<file path="src/rtl/pipe_pkg.sv">
// Shared pipeline definitions for the RR/EX boundary.
//   DEF_XLEN, DEF_ALUOP_W : default datapath and ALU-op widths
//   ex_ctrl_t             : control bits carried into EX
//   BUBBLE_CTRL           : control value of an inserted bubble (all zero)
//   ex_state_t            : RR/EX stall FSM states
package pipe_pkg;

    localparam int unsigned DEF_XLEN    = 32;
    localparam int unsigned DEF_ALUOP_W = 4;

    typedef struct packed {
        logic reg_we;
        logic mem_re;   // load flag; published as ctrl_l_ex
        logic mem_we;
        logic branch;
        logic ctrl_r;
    } ex_ctrl_t;

    localparam ex_ctrl_t BUBBLE_CTRL = '0;

    typedef enum logic {
        RUN   = 1'b0,
        STALL = 1'b1
    } ex_state_t;

endpackage

</file>
<file path="src/rtl/rr_ex_stage.sv">
// RR -> EX pipeline register with load-use stall and branch-flush control.
// Priority per edge: rst > flush_ex > h_lock > normal load.
//   clk, rst (sync, active-high)
//   h_lock      : load-use stall request from the hazard unit
//   flush_ex    : taken branch/jump resolved in EX, kills RR contents
//   *_rr        : fields of the instruction sitting in RR
//   pc_en, if_rr_en, if_rr_flush : combinational upstream controls
//   *_ex        : registered copies of the RR fields (bubble on lock/flush)
//   stall_len   : consecutive stall cycles, saturating at 3
// Optional macro RR_EX_PERF_CNT_EN adds stall_cnt / flush_cnt counters.
module rr_ex_stage
    import pipe_pkg::*;
#(
    parameter int unsigned XLEN    = DEF_XLEN,
    parameter int unsigned ALUOP_W = DEF_ALUOP_W
) (
    input  logic               clk,
    input  logic               rst,
    input  logic               h_lock,
    input  logic               flush_ex,
    input  logic               valid_rr,
    input  logic [XLEN-1:0]    pc_rr,
    input  logic [XLEN-1:0]    rs1_data_rr,
    input  logic [XLEN-1:0]    rs2_data_rr,
    input  logic [XLEN-1:0]    imm_rr,
    input  logic [4:0]         rd_rr,
    input  logic [ALUOP_W-1:0] aluop_rr,
    input  logic               reg_we_rr,
    input  logic               mem_re_rr,
    input  logic               mem_we_rr,
    input  logic               branch_rr,
    input  logic               ctrl_r_rr,
    output logic               pc_en,
    output logic               if_rr_en,
    output logic               if_rr_flush,
    output logic               valid_ex,
    output logic [XLEN-1:0]    pc_ex,
    output logic [XLEN-1:0]    rs1_data_ex,
    output logic [XLEN-1:0]    rs2_data_ex,
    output logic [XLEN-1:0]    imm_ex,
    output logic [4:0]         rd_ex,
    output logic [ALUOP_W-1:0] aluop_ex,
    output logic               reg_we_ex,
    output logic               ctrl_l_ex,
    output logic               mem_we_ex,
    output logic               branch_ex,
    output logic               ctrl_r_ex,
`ifdef RR_EX_PERF_CNT_EN
    output logic [31:0]        stall_cnt,
    output logic [31:0]        flush_cnt,
`endif
    output logic [1:0]         stall_len
);

    ex_state_t state_q, state_d;
    logic [1:0] len_d;
    ex_ctrl_t  ctrl_q;
    ex_ctrl_t  ctrl_rr;
    logic      bubble;

    // Invalid RR slots never carry live control into EX.
    always_comb begin
        ctrl_rr = BUBBLE_CTRL;
        if (valid_rr) begin
            ctrl_rr.reg_we = reg_we_rr;
            ctrl_rr.mem_re = mem_re_rr;
            ctrl_rr.mem_we = mem_we_rr;
            ctrl_rr.branch = branch_rr;
            ctrl_rr.ctrl_r = ctrl_r_rr;
        end
    end

    // Upstream enables. Reset also drives flush so IF/RR clears with us.
    always_comb begin
        pc_en       = 1'b1;
        if_rr_en    = 1'b1;
        if_rr_flush = 1'b0;
        if (rst || flush_ex) begin
            if_rr_flush = 1'b1;
        end else if (h_lock) begin
            pc_en    = 1'b0;
            if_rr_en = 1'b0;
        end
    end

    assign bubble = flush_ex | h_lock;

    // Next-state / stall-length logic; stall_len only keeps counting while
    // the FSM was already in STALL, so the first locked cycle always reads 1.
    always_comb begin
        state_d = RUN;
        len_d   = 2'd0;
        if (!flush_ex && h_lock) begin
            state_d = STALL;
            if (state_q == STALL)
                len_d = (stall_len == 2'd3) ? 2'd3 : stall_len + 2'd1;
            else
                len_d = 2'd1;
        end
    end

    always_ff @(posedge clk) begin
        if (rst) begin
            state_q   <= RUN;
            stall_len <= 2'd0;
        end else begin
            state_q   <= state_d;
            stall_len <= len_d;
        end
    end

    // EX register. Bubbles clear only valid/rd/control; data fields hold.
    always_ff @(posedge clk) begin
        if (rst) begin
            valid_ex    <= 1'b0;
            pc_ex       <= '0;
            rs1_data_ex <= '0;
            rs2_data_ex <= '0;
            imm_ex      <= '0;
            rd_ex       <= '0;
            aluop_ex    <= '0;
            ctrl_q      <= BUBBLE_CTRL;
        end else if (bubble) begin
            valid_ex <= 1'b0;
            rd_ex    <= '0;
            ctrl_q   <= BUBBLE_CTRL;
        end else begin
            valid_ex    <= valid_rr;
            pc_ex       <= pc_rr;
            rs1_data_ex <= rs1_data_rr;
            rs2_data_ex <= rs2_data_rr;
            imm_ex      <= imm_rr;
            rd_ex       <= rd_rr;
            aluop_ex    <= aluop_rr;
            ctrl_q      <= ctrl_rr;
        end
    end

    assign reg_we_ex = ctrl_q.reg_we;
    assign ctrl_l_ex = ctrl_q.mem_re;
    assign mem_we_ex = ctrl_q.mem_we;
    assign branch_ex = ctrl_q.branch;
    assign ctrl_r_ex = ctrl_q.ctrl_r;

`ifdef RR_EX_PERF_CNT_EN
    always_ff @(posedge clk) begin
        if (rst) begin
            stall_cnt <= '0;
            flush_cnt <= '0;
        end else begin
            if (h_lock && !flush_ex)
                stall_cnt <= stall_cnt + 32'd1;
            if (flush_ex)
                flush_cnt <= flush_cnt + 32'd1;
        end
    end
`endif

endmodule

</file>
<file path="config.mk">
export PLATFORM = ihp-sg13g2
export DESIGN_NAME = rr_ex_stage
export DESIGN_NICKNAME = d
export VERILOG_FILES = /design/src/rtl/pipe_pkg.sv /design/src/rtl/rr_ex_stage.sv
export SDC_FILE = /design/constraint.sdc
export NUM_CORES = 1
export LEC_CHECK = 0
export BUFFER_PORTS_ARGS = -buffer_cell sg13g2_buf_4
export CORE_AREA = 20 20 221 224
export CTS_CLUSTER_SIZE = 7
export DETAILED_ROUTE_END_ITERATION = 7
export DIE_AREA = 0 0 241 244
export GPL_TIMING_DRIVEN = 0
export PLACE_DENSITY = 0.63
export SLEW_MARGIN = 0
export SYNTH_ARGS = -nofsm -noshare
export SYNTH_HDL_FRONTEND = slang
export SYNTH_SLANG_ARGS = --single-unit
</file>
<file path="constraint.sdc">
create_clock -name clk -period 1 [get_ports clk]
set_input_delay 0.2 -clock clk [delete_from_list [all_inputs] [get_ports clk]]
set_output_delay 0.2 -clock clk [all_outputs]
set_load 0.03 [all_outputs]
</file>
==> run_results.csv, run 1 <==
group,metric,value,unit
status,outcome,"finished, violations left",
status,violations,"max-fanout violations",
floorplanning,std_cell_rows,53,
critical_path,critPathKind,"in2reg",
synth,synth_area_leaders,"dfrbpq_1, nor2b_1, mux2_1",
final_layout,drive_above_1_share,0.342,
power,power,17.1,mW
worst_hold_path,hp-start,"h_lock",
timing,fmax,1040,MHz
final_layout,areaGrowthSynthToFinish,56.7,%
clock_tree,cts.sinks,146,
critical_path,cp-start-kind,"input port",
timing,worstMarginPinSlew,0.282,ns
synth,synth_common_cells,"nor2b_1, dfrbpq_1, mux2_1, buf_2",
clock_tree,worstSkewPairLatency,0.37,ns
detailed_routing,drt_wl_total,33900,µm
placement,dpl-instance-area,18800,µm²
critical_path,cp_max_fo,6,
detailed_routing,drtAntennaViolNets,0,
detailed_routing,avgViaCountPerCell,4.69,
detailed_routing,dr.pass1.iters,4,
floorplanning,die_h,244,µm
synth,yosys.cell_types.count,22,
placement,hpwl,27800,µm
synth,synth_seq_cells,146,
worst_hold_path,hold_end,"state_q",
detailed_routing,dr.max_layer_used,"Metal4",
timing,slew-limit-headroom,0.888,
placement,place_congestion,0.574,
grt,grt_pass1_vias,6254,
critical_path,crit_path_end_kind,"register",
synth,seq_area_frac_synth,0.545,
detailed_routing,dr.first_iter.drc_count,151,
synth,ys.warnings.count,1,
grt,grt_max_degree,17,
synth,synth.most_common_cell,"nor2b_1",
timing,setup_viol,0,
timing,whs,0.0230,ns
power,p_per_area,833,nW/µm²
synth,synth.avg_cell_area,21.2,µm²
synth,synth_top_cell_by_area,"dfrbpq_1",
timing,hold_viol_final,0,
clock_tree,cts_buffer_depth,3,
timing,tns,0,ns
timing,rsz0062_at_grt,"no",
timing,fin_worst_skew,0.000115,ns
final_layout,utilization,0.512,
run,max-cap-violations,0,
timing,slew_viol_final,0,
power,leakagePower,1410,nW
final_layout,design_area,20600,µm²
worst_hold_path,hold_path_depth,3,
final_layout,final_nets,1311,
critical_path,required,1.25,ns
grt,antenna_found_initial,0,
critical_path,rr_startpoint,"rs2_data_ex[12]",
critical_path,r2r_end,"rs2_data_ex[12]",
final_layout,regArea,7150,µm²
detailed_routing,metal4_length,251,µm
worst_hold_path,min_path_type,"in2reg",
clock_tree,numCtsBuffers,49,
floorplanning,initial_core_util,0.327,
floorplanning,tap_cells,0,
placement,portBuffers,293,
detailed_routing,wire_per_inst,28.8,µm
timing,drv_fanout,1,
detailed_routing,num_vias,5513,
detailed_routing,wl_metal2,17900,µm
synth,synth_area,13100,µm²
clock_tree,clkTransAtPathRegs,0.03,ns
timing,fin_crit_sh,0.962,
floorplanning,core,40200,µm²
floorplanning,dieArea,58800,µm²
final_layout,multi_input_area,5010,µm²
clock_tree,cts_tree,"built",
critical_path,worstPathArrival,1.21,ns
floorplanning,fp.dieW,241,µm
floorplanning,io_pins,295,
power,peakVddDrop,15300,µV
clock_tree,htreeDepth,5,
synth,netlist_instances,619,
clock_tree,clock-root-buffer,"buf_8",
critical_path,r2r_cells,2,
detailed_routing,wl_metal3,15800,µm
timing,min_period,0.962,ns
grt,grt_usage,0.0770,
critical_path,rrSetupSlack,0.47,ns
synth,synth_top_cell_area_share,0.545,
detailed_routing,drc,0,
grt,grt_pass1_wl,49600,µm
final_layout,antenna_cells,0,
grt,overflow,0,
final_layout,fill_cells,2287,
synth,synth_ff_type,"dfrbpq_1",
-- flip-flops by register name, summed over array words and instances (netlist names), 2 cells and up --
register,flops
imm_ex,32
rs1_data_ex,32
rd_ex,5
stall_len,2
pc_ex,32
rs2_data_ex,32
aluop_ex,4
-- placed cells by master (no fill, tap or decap), drive strengths merged, types with 4 or more instances in the layout --
master	Yosys	routed
inv	7	21
mux2	132	132
tiehi	1	146
nor2b	264	264
buf	47	432
nor3	7	7
and2	5	5
nor2	4	4
dfrbpq	146	146
dlygate4sd3	0	13
-- cell type report --
class,instances,area share
inverter,7,0.00185
sequential,146,0.348
buffer,47,0.0450
timing repair buffer,349,0.234
clock buffer,49,0.0731
multi-input combinational,418,0.243
clock inverter,14,0.00370
tie,146,0.0515
-- worst max-delay path, cell delays in order --
cell	delay (ns)
dlygate4sd3_1	0.37
buf_4	0.10
nand2b_2	0.08
nor3_1	0.09
dlygate4sd3_1	0.38
-- per-layer routing --
metal / up-vias / global-route usage
Metal5: - / 0
Metal4: 0 / 0
Metal3: 24 / 0.128
Metal2: 2415 / 0.186
Metal1: 3074 / -
-- repair_timing --
item                       in CTS  in global routing
setup endpoints to repair      80                 19
setup buffers                   0                  0
hold buffers                   13                  0
hold endpoints to repair       12                  0
gates resized for setup         9                  4
-- how the worst max path moves through the flow --
stage | start | endpoint | slack (ns)
final | valid_rr | mem_we_ex | 0.04
after global routing | valid_rr | mem_we_ex | 0.007
after CTS | flush_ex | imm_ex[27] | 0.01
after detailed placement | flush_ex | pc_ex[3] | -0.90
after global placement | flush_ex | rs1_data_ex[29] | 0.05
after floorplan | rst | pc_en | 0.07
-- through the flow --
step | std cells | worst slack (ns)
floorplan | 764 | 0.0662
global placement | 1057 | 0.0513
detailed placement | 1100 | -0.899
CTS | 1176 | 0.00953
global route | 1176 | 0.00734
finish | 1176 | 0.0379
-- power by group --
group	internal (mW)	total [mW]	switching, mW
Clock	4.78	6.92	2.13
Combinational	1.12	1.90	0.777
Sequential	8.25	8.33	0.0884
Total	14.1	17.1	3.00
-- logic make-up (layout without fill, tap and decap cells) --
logic type | Yosys count | after routing | share of synthesized area
multiplexers | 132 | 132 | 0.183
flip-flops | 146 | 146 | 0.545
AND/OR/NAND/NOR | 285 | 285 | 0.198
other | 1 | 146 | 0.000553
buffers and inverters | 54 | 466 | 0.0734
AO/OA/AOI/OAI | 1 | 1 | 0.000691
(Power assumes the default switching activity.)
==> run 2: changes to the inputs <==
==> constraint.sdc (replaced) <==
create_clock -name clk -period 1.1 [get_ports clk]
set_input_delay 0.22 -clock clk [delete_from_list [all_inputs] [get_ports clk]]
set_output_delay 0.22 -clock clk [all_outputs]
set_load 0.03 [all_outputs]
==> run 2 against run 1 <==
  * The flow still finishes with violations (max-fanout violations)
  * Non-clock buffer count down 5
  * Final cell count down 0.43%
  * Wire length down 0.44%
  * Setup slack better by 0.0048 ns
  * Register-to-register slack better by 0.09 ns
  * First-iteration DRC count up 6.6%
  * Clock skew about the same
  * Sequential power down 9.0%
  * Via count down 0.53%
  * Total power down 9.2%
  * Sequential share of layout area up 0.17 points
  * Highest routed layer unchanged
==> run_results.csv, run 2 (synthesis gave the netlist of run 1 again) <==
group,metric,value,unit
status,outcome,"finished, violations left",
status,violations,"max-fanout violations",
floorplanning,core,40200,µm²
grt,grt_pass1_vias,6218,
run,max-cap-violations,0,
grt,grt_max_degree,17,
timing,min_period,1.06,ns
power,peakVddDrop,13900,µV
detailed_routing,wl_metal3,15700,µm
clock_tree,cts_buffer_depth,3,
power,p_per_area,760,nW/µm²
final_layout,final_nets,1306,
timing,fin_crit_sh,0.961,
critical_path,required,1.35,ns
clock_tree,cts_setup_buffers,0,
final_layout,layout_commonest_cell,"buf_4",
timing,worstMarginPinSlew,0.296,ns
timing,whs,0.0158,ns
grt,antenna_found_initial,0,
grt,grt_pass1_wl,49400,µm
timing,drv_fanout,1,
critical_path,path_cells,"buf_4, nor2_2, buf_8, buf_16, buf_4, buf_16, buf_1, mux2_1",
critical_path,worstPathArrival,1.31,ns
floorplanning,fp.dieW,241,µm
critical_path,worst_path_max_delay_cell,"buf_1",
final_layout,fill_cells,2288,
floorplanning,die_h,244,µm
detailed_routing,dr.first_iter.drc_count,161,
floorplanning,tap_cells,0,
critical_path,rrSetupSlack,0.56,ns
placement,portBuffers,293,
critical_path,crit_path_end_kind,"register",
detailed_routing,wl_metal2,17900,µm
placement,hpwl,27800,µm
clock_tree,worstSkewPairLatency,0.37,ns
final_layout,antenna_cells,0,
power,leakagePower,1410,nW
detailed_routing,wire_per_inst,28.8,µm
floorplanning,dieArea,58800,µm²
clock_tree,cts_tree,"built",
detailed_routing,dr.pass1.iters,4,
detailed_routing,avgViaCountPerCell,4.68,
detailed_routing,drtAntennaViolNets,0,
detailed_routing,drt_wl_total,33800,µm
critical_path,critPathKind,"in2reg",
detailed_routing,drc,0,
clock_tree,cts.sinks,146,
critical_path,crit_buf_inv,6,
final_layout,areaGrowthSynthToFinish,55.9,%
placement,place_congestion,0.574,
critical_path,critPathMaxStageDelay,0.22,ns
final_layout,drive_above_1_share,0.338,
detailed_routing,num_vias,5484,
detailed_routing,metal4_length,121,µm
timing,fin_worst_skew,0.000117,ns
clock_tree,numCtsBuffers,49,
timing,rsz0062_at_grt,"no",
timing,slew-limit-headroom,0.882,
critical_path,cp_max_fo,8,
grt,grt_usage,0.0767,
timing,hold_viol_final,0,
critical_path,cp-start-kind,"input port",
timing,fmax,946,MHz
final_layout,mostFrequentLayoutCells,"buf_4, nor2b_1, dfrbpq_1, tiehi, mux2_1",
grt,overflow,0,
floorplanning,std_cell_rows,53,
floorplanning,initial_core_util,0.327,
clock_tree,htreeDepth,5,
timing,setup_viol,0,
worst_hold_path,min_path_type,"in2reg",
timing,slew_viol_final,0,
clock_tree,clkTransAtPathRegs,0.03,ns
power,power,15.6,mW
clock_tree,clock-root-buffer,"buf_8",
floorplanning,io_pins,295,
critical_path,path_delay_family,"buffers and inverters",
## run 2: power breakdown
group          total, mW  switching, mW  internal [mW]
registers           7.58         0.0802           7.50
clock network       6.28           1.94           4.35
logic               1.71          0.703           1.01
## run 2: worst paths after layout
kind | start | end | cells past startpoint
worst max-delay path | flush_ex | rs1_data_ex[7] | 8
worst min-delay path | ctrl_r_rr | ctrl_r_ex | 3
worst max register to register | rs1_data_ex[19] | rs1_data_ex[19] | 2
worst min register to register | state_q | stall_len[1] | 2
## run 2: worst register-to-register path: stages, from the launching register on
cell and delay (ns):
dfrbpq_1 0.21, nor2b_1 0.11, mux2_1 0.11
## run 2: cell type report
class                   instances  area [µm²]  share of cell area
plain buffers                  47         925              0.0452
clock buffers                  49        1500              0.0735
clock inverters                14        76.2             0.00372
inverters                       7        38.1             0.00186
multi-input cells             418        5010               0.245
flip-flops and latches        146        7150               0.349
tie cells                     146        1060              0.0518
repair buffers                344        4710               0.230
## run 2: through the flow
step	setup WS, ns	utilization	area [µm²]	instances	TNS, ns
after floorplan	0.126	-	14200	764	0
after global placement	0.131	0.459	18400	1057	0
after detailed placement	-0.819	0.466	18800	1100	-65.93
after CTS	0.0179	0.509	20500	1171	0
after global routing	0.00176	0.509	20500	1171	0
final	0.0427	0.509	20500	1171	0
## run 2: timing repair
item,CTS,global route
hold buffers,8,0
gates resized for setup,3,3
endpoints found under the setup margin,80,11
endpoints found under the hold margin,8,0
## run 2: per-layer routing
metal,global-route usage,vias up,share of wire
Metal5,0,-,0
Metal4,0,0,0.0036
Metal3,0.128,18,0.47
Metal2,0.185,2399,0.53
Metal1,-,3067,-
==> run 3: changes to the inputs <==
--- a/config.mk
+++ b/config.mk
@@ -5,13 +5,14 @@
 export SDC_FILE = /design/constraint.sdc
 export NUM_CORES = 1
 export LEC_CHECK = 0
+export ABC_AREA = 1
 export BUFFER_PORTS_ARGS = -buffer_cell sg13g2_buf_4
-export CORE_AREA = 20 20 221 224
+export CORE_AREA = 20 20 218 221
 export CTS_CLUSTER_SIZE = 7
 export DETAILED_ROUTE_END_ITERATION = 7
-export DIE_AREA = 0 0 241 244
+export DIE_AREA = 0 0 238 241
 export GPL_TIMING_DRIVEN = 0
-export PLACE_DENSITY = 0.63
+export PLACE_DENSITY = 0.64
 export SLEW_MARGIN = 0
 export SYNTH_ARGS = -nofsm -noshare
 export SYNTH_HDL_FRONTEND = slang
==> run 3 against run 2 <==
  * The flow still finishes with violations (max-fanout violations)
  * Utilization rose by 1.3 points
  * Synthesized cell count increased by 42%
  * Final cell count is 23% higher
  * Sequential power is 1% higher
  * Largest cell class unchanged
==> run_results.csv, run 3 <==
group,metric,value,unit
detailed_routing,wire_per_inst,23.2,µm
critical_path,required,1.34,ns
power,switching_share,0.187,
clock_tree,htreeDepth,5,
grt,grt_pass1_wl,50200,µm
timing,setup_viol,0,
synth,synth_top_cell_area_share,0.559,
critical_path,critPathMaxStageDelay,0.28,ns
power,p_switching,2.95,mW
timing,slew_viol_final,0,
final_layout,utilization,0.522,
timing,drv_fanout,1,
grt,grt_usage,0.0780,
status,outcome,"finished, violations left",
synth,ys.warnings.count,1,
final_layout,mostFrequentLayoutCells,"buf_4, nor2_1, nand2_1",
power,clock_power_share,0.400,
worst_hold_path,min_path_type,"in2reg",
detailed_routing,avgViaCountPerCell,4.34,
timing,fmax,973,MHz
synth,yosys.cell_types.count,18,
critical_path,crit_buf_inv,6,
grt,grt_pass1_vias,6777,
critical_path,path_delay_family,"buffers and inverters",
power,intPower,12.8,mW
final_layout,drive_above_1_share,0.276,
detailed_routing,dr.pass1.iters,4,
synth,synth.avg_cell_area,14.6,µm²
clock_tree,cts_buffer_depth,3,
floorplanning,std_cell_rows,52,
synth,seq_area_frac_synth,0.559,
final_layout,layout_commonest_cell,"buf_4",
timing,rsz0062_at_grt,"no",
detailed_routing,num_vias,6232,
final_layout,multi_input_area,4030,µm²
placement,place_congestion,0.593,
grt,grt_max_degree,17,
clock_tree,numCtsBuffers,49,
synth,synth_ff_type,"dfrbpq_1",
power,peakVddDrop,16300,µV
grt,overflow,0,
timing,worstMarginPinSlew,0.333,ns
final_layout,areaGrowthSynthToFinish,58.6,%
critical_path,cp_max_fo,8,
floorplanning,io_pins,295,
timing,hold_viol_final,0,
detailed_routing,drt_wl_total,33400,µm
placement,portBuffers,294,
timing,fin_worst_skew,0.000101,ns
final_layout,fin_cells,1436,
final_layout,regArea,7150,µm²
floorplanning,initial_core_util,0.329,
floorplanning,core,38900,µm²
power,p_comb_frac,0.113,
final_layout,antenna_cells,0,
synth,synth_common_cells,"nand2_1, nor2_1, dfrbpq_1, inv_1, buf_8",
placement,dp.cells,1360,
status,violations,"max-fanout violations",
synth,synth_seq_cells,146,
synth,synth_top_cell_by_area,"dfrbpq_1",
critical_path,crit_path_end_kind,"register",
floorplanning,dieArea,57400,µm²
detailed_routing,dr.first_iter.drc_count,209,
clock_tree,clkTransAtPathRegs,0.03,ns
power,p_seq_frac,0.487,
critical_path,worstPathArrival,1.27,ns
final_layout,fill_cells,2289,
critical_path,cp_common_cell,"buf_8",
critical_path,critPathKind,"in2reg",
clock_tree,worstSkewPairLatency,0.37,ns
critical_path,rrSetupSlack,0.63,ns
floorplanning,die_h,241,µm
timing,fin_crit_sh,0.935,
detailed_routing,drtAntennaViolNets,0,
clock_tree,cts.sinks,146,
placement,hpwl,27400,µm
critical_path,worst_path_max_delay_cell,"buf_1",
clock_tree,cts_tree,"built",
synth,synth_area,12800,µm²
grt,antenna_found_initial,0,
detailed_routing,drc,0,
synth,synth_area_leaders,"dfrbpq_1, nand2_1, nor2_1",
final_layout,final_nets,1571,
floorplanning,tap_cells,0,
clock_tree,clock-root-buffer,"buf_8",
synth,netlist_instances,877,
timing,min_period,1.03,ns
power,p_per_area,775,nW/µm²
critical_path,cp-start-kind,"input port",
timing,slew-limit-headroom,0.867,
power,leakagePower,1310,nW
floorplanning,fp.dieW,238,µm
run,max-cap-violations,0,
critical_path,path_cells,"buf_4, nor2_2, buf_8, buf_8, buf_1, buf_8, buf_1, nor2_1, nor2_1",
## run 3: cell count changes in the layout (fill, tap and decap cells not counted), moves of 9 or more
cell,change
inv_1,+128
mux2_1,-130
nand2_1,+263
buf_8,+17
nor2_1,+262
nor2b_1,-258
buf_2,-9
## run 3: cells by family (layout without fill, tap and decap cells)
kind of cell,count (synthesis),after routing,synth area share
buffers and inverters,183,597,0.127
flip-flops,146,146,0.559
AND/OR/NAND/NOR,545,545,0.313
AO/OA/AOI/OAI,2,2,0.00142
other,1,146,0.000567
## run 3: timing repair
action | 4_1_cts | 5_1_grt
resized for setup | 15 | 6
setup endpoints to repair | 90 | 3
pin swaps | 1 | 1
hold endpoints to repair | 9 | 1
hold buffers | 9 | 1
setup buffers | 3 | 2
## run 3: layer usage
layer   global-route usage  part of all wire  vias to the layer above  routed length (µm)
Metal1                   -                 -                     3588                   -
Metal2               0.182              0.51                     2588               17100
Metal3               0.135              0.48                       56               16000
Metal4                   0            0.0093                        0                 310
Metal5                   0                 0                        -                   0
## run 3: layout make-up
| cell class | instances | area share |
|---|---|---|
| flip-flops and latches | 146 | 0.352 |
| repair buffers | 352 | 0.240 |
| multi-input cells | 547 | 0.198 |
| clock buffers | 49 | 0.0741 |
| tie cells | 146 | 0.0522 |
| plain buffers | 46 | 0.0430 |
| inverters | 136 | 0.0371 |
| clock inverters | 14 | 0.00375 |
## run 3: power groups by stage
stage	sequential (mW)	clock [mW]	combinational, mW
6_report	7.67	6.30	1.78
3_3_place_gp	7.72	0	1.69
3_5_place_dp	7.73	0	1.75
5_1_grt	7.69	6.67	1.94
4_1_cts	7.67	6.41	1.79
2_1_floorplan	7.98	0	0.598
## run 3: metrics by stage
stage                     hold WS (ns)  instance area, µm²  TNS, ns  setup WS, ns  total power [mW]
after floorplan                  0.254               13900        0       0.00303              8.58
after global placement           0.263               18100  -0.0488       -0.0488              9.41
after detailed placement         0.269               18400   -61.28        -0.761              9.48
after CTS                     0.000211               20300  -0.0364       -0.0364              15.9
after global routing            0.0452               20300        0       0.00216              16.3
final                           0.0735               20300        0        0.0718              15.7
## run 3: worst register-to-register path, delay by kind of cell (launching register included)
kind / cells / stage delay [ns]
flops: 1 / 0.18
simple gates: 1 / 0.11
compound gates: 1 / 0.07
## run 3: worst paths after layout
kind / from / endpoint / depth (start not counted)
worst min register to register: state_q / stall_len[1] / 2
worst max-delay path: flush_ex / rs1_data_ex[25] / 9
worst min-delay path: rs1_data_rr[5] / rs1_data_ex[5] / 5
worst max register to register: state_q / stall_len[0] / 2
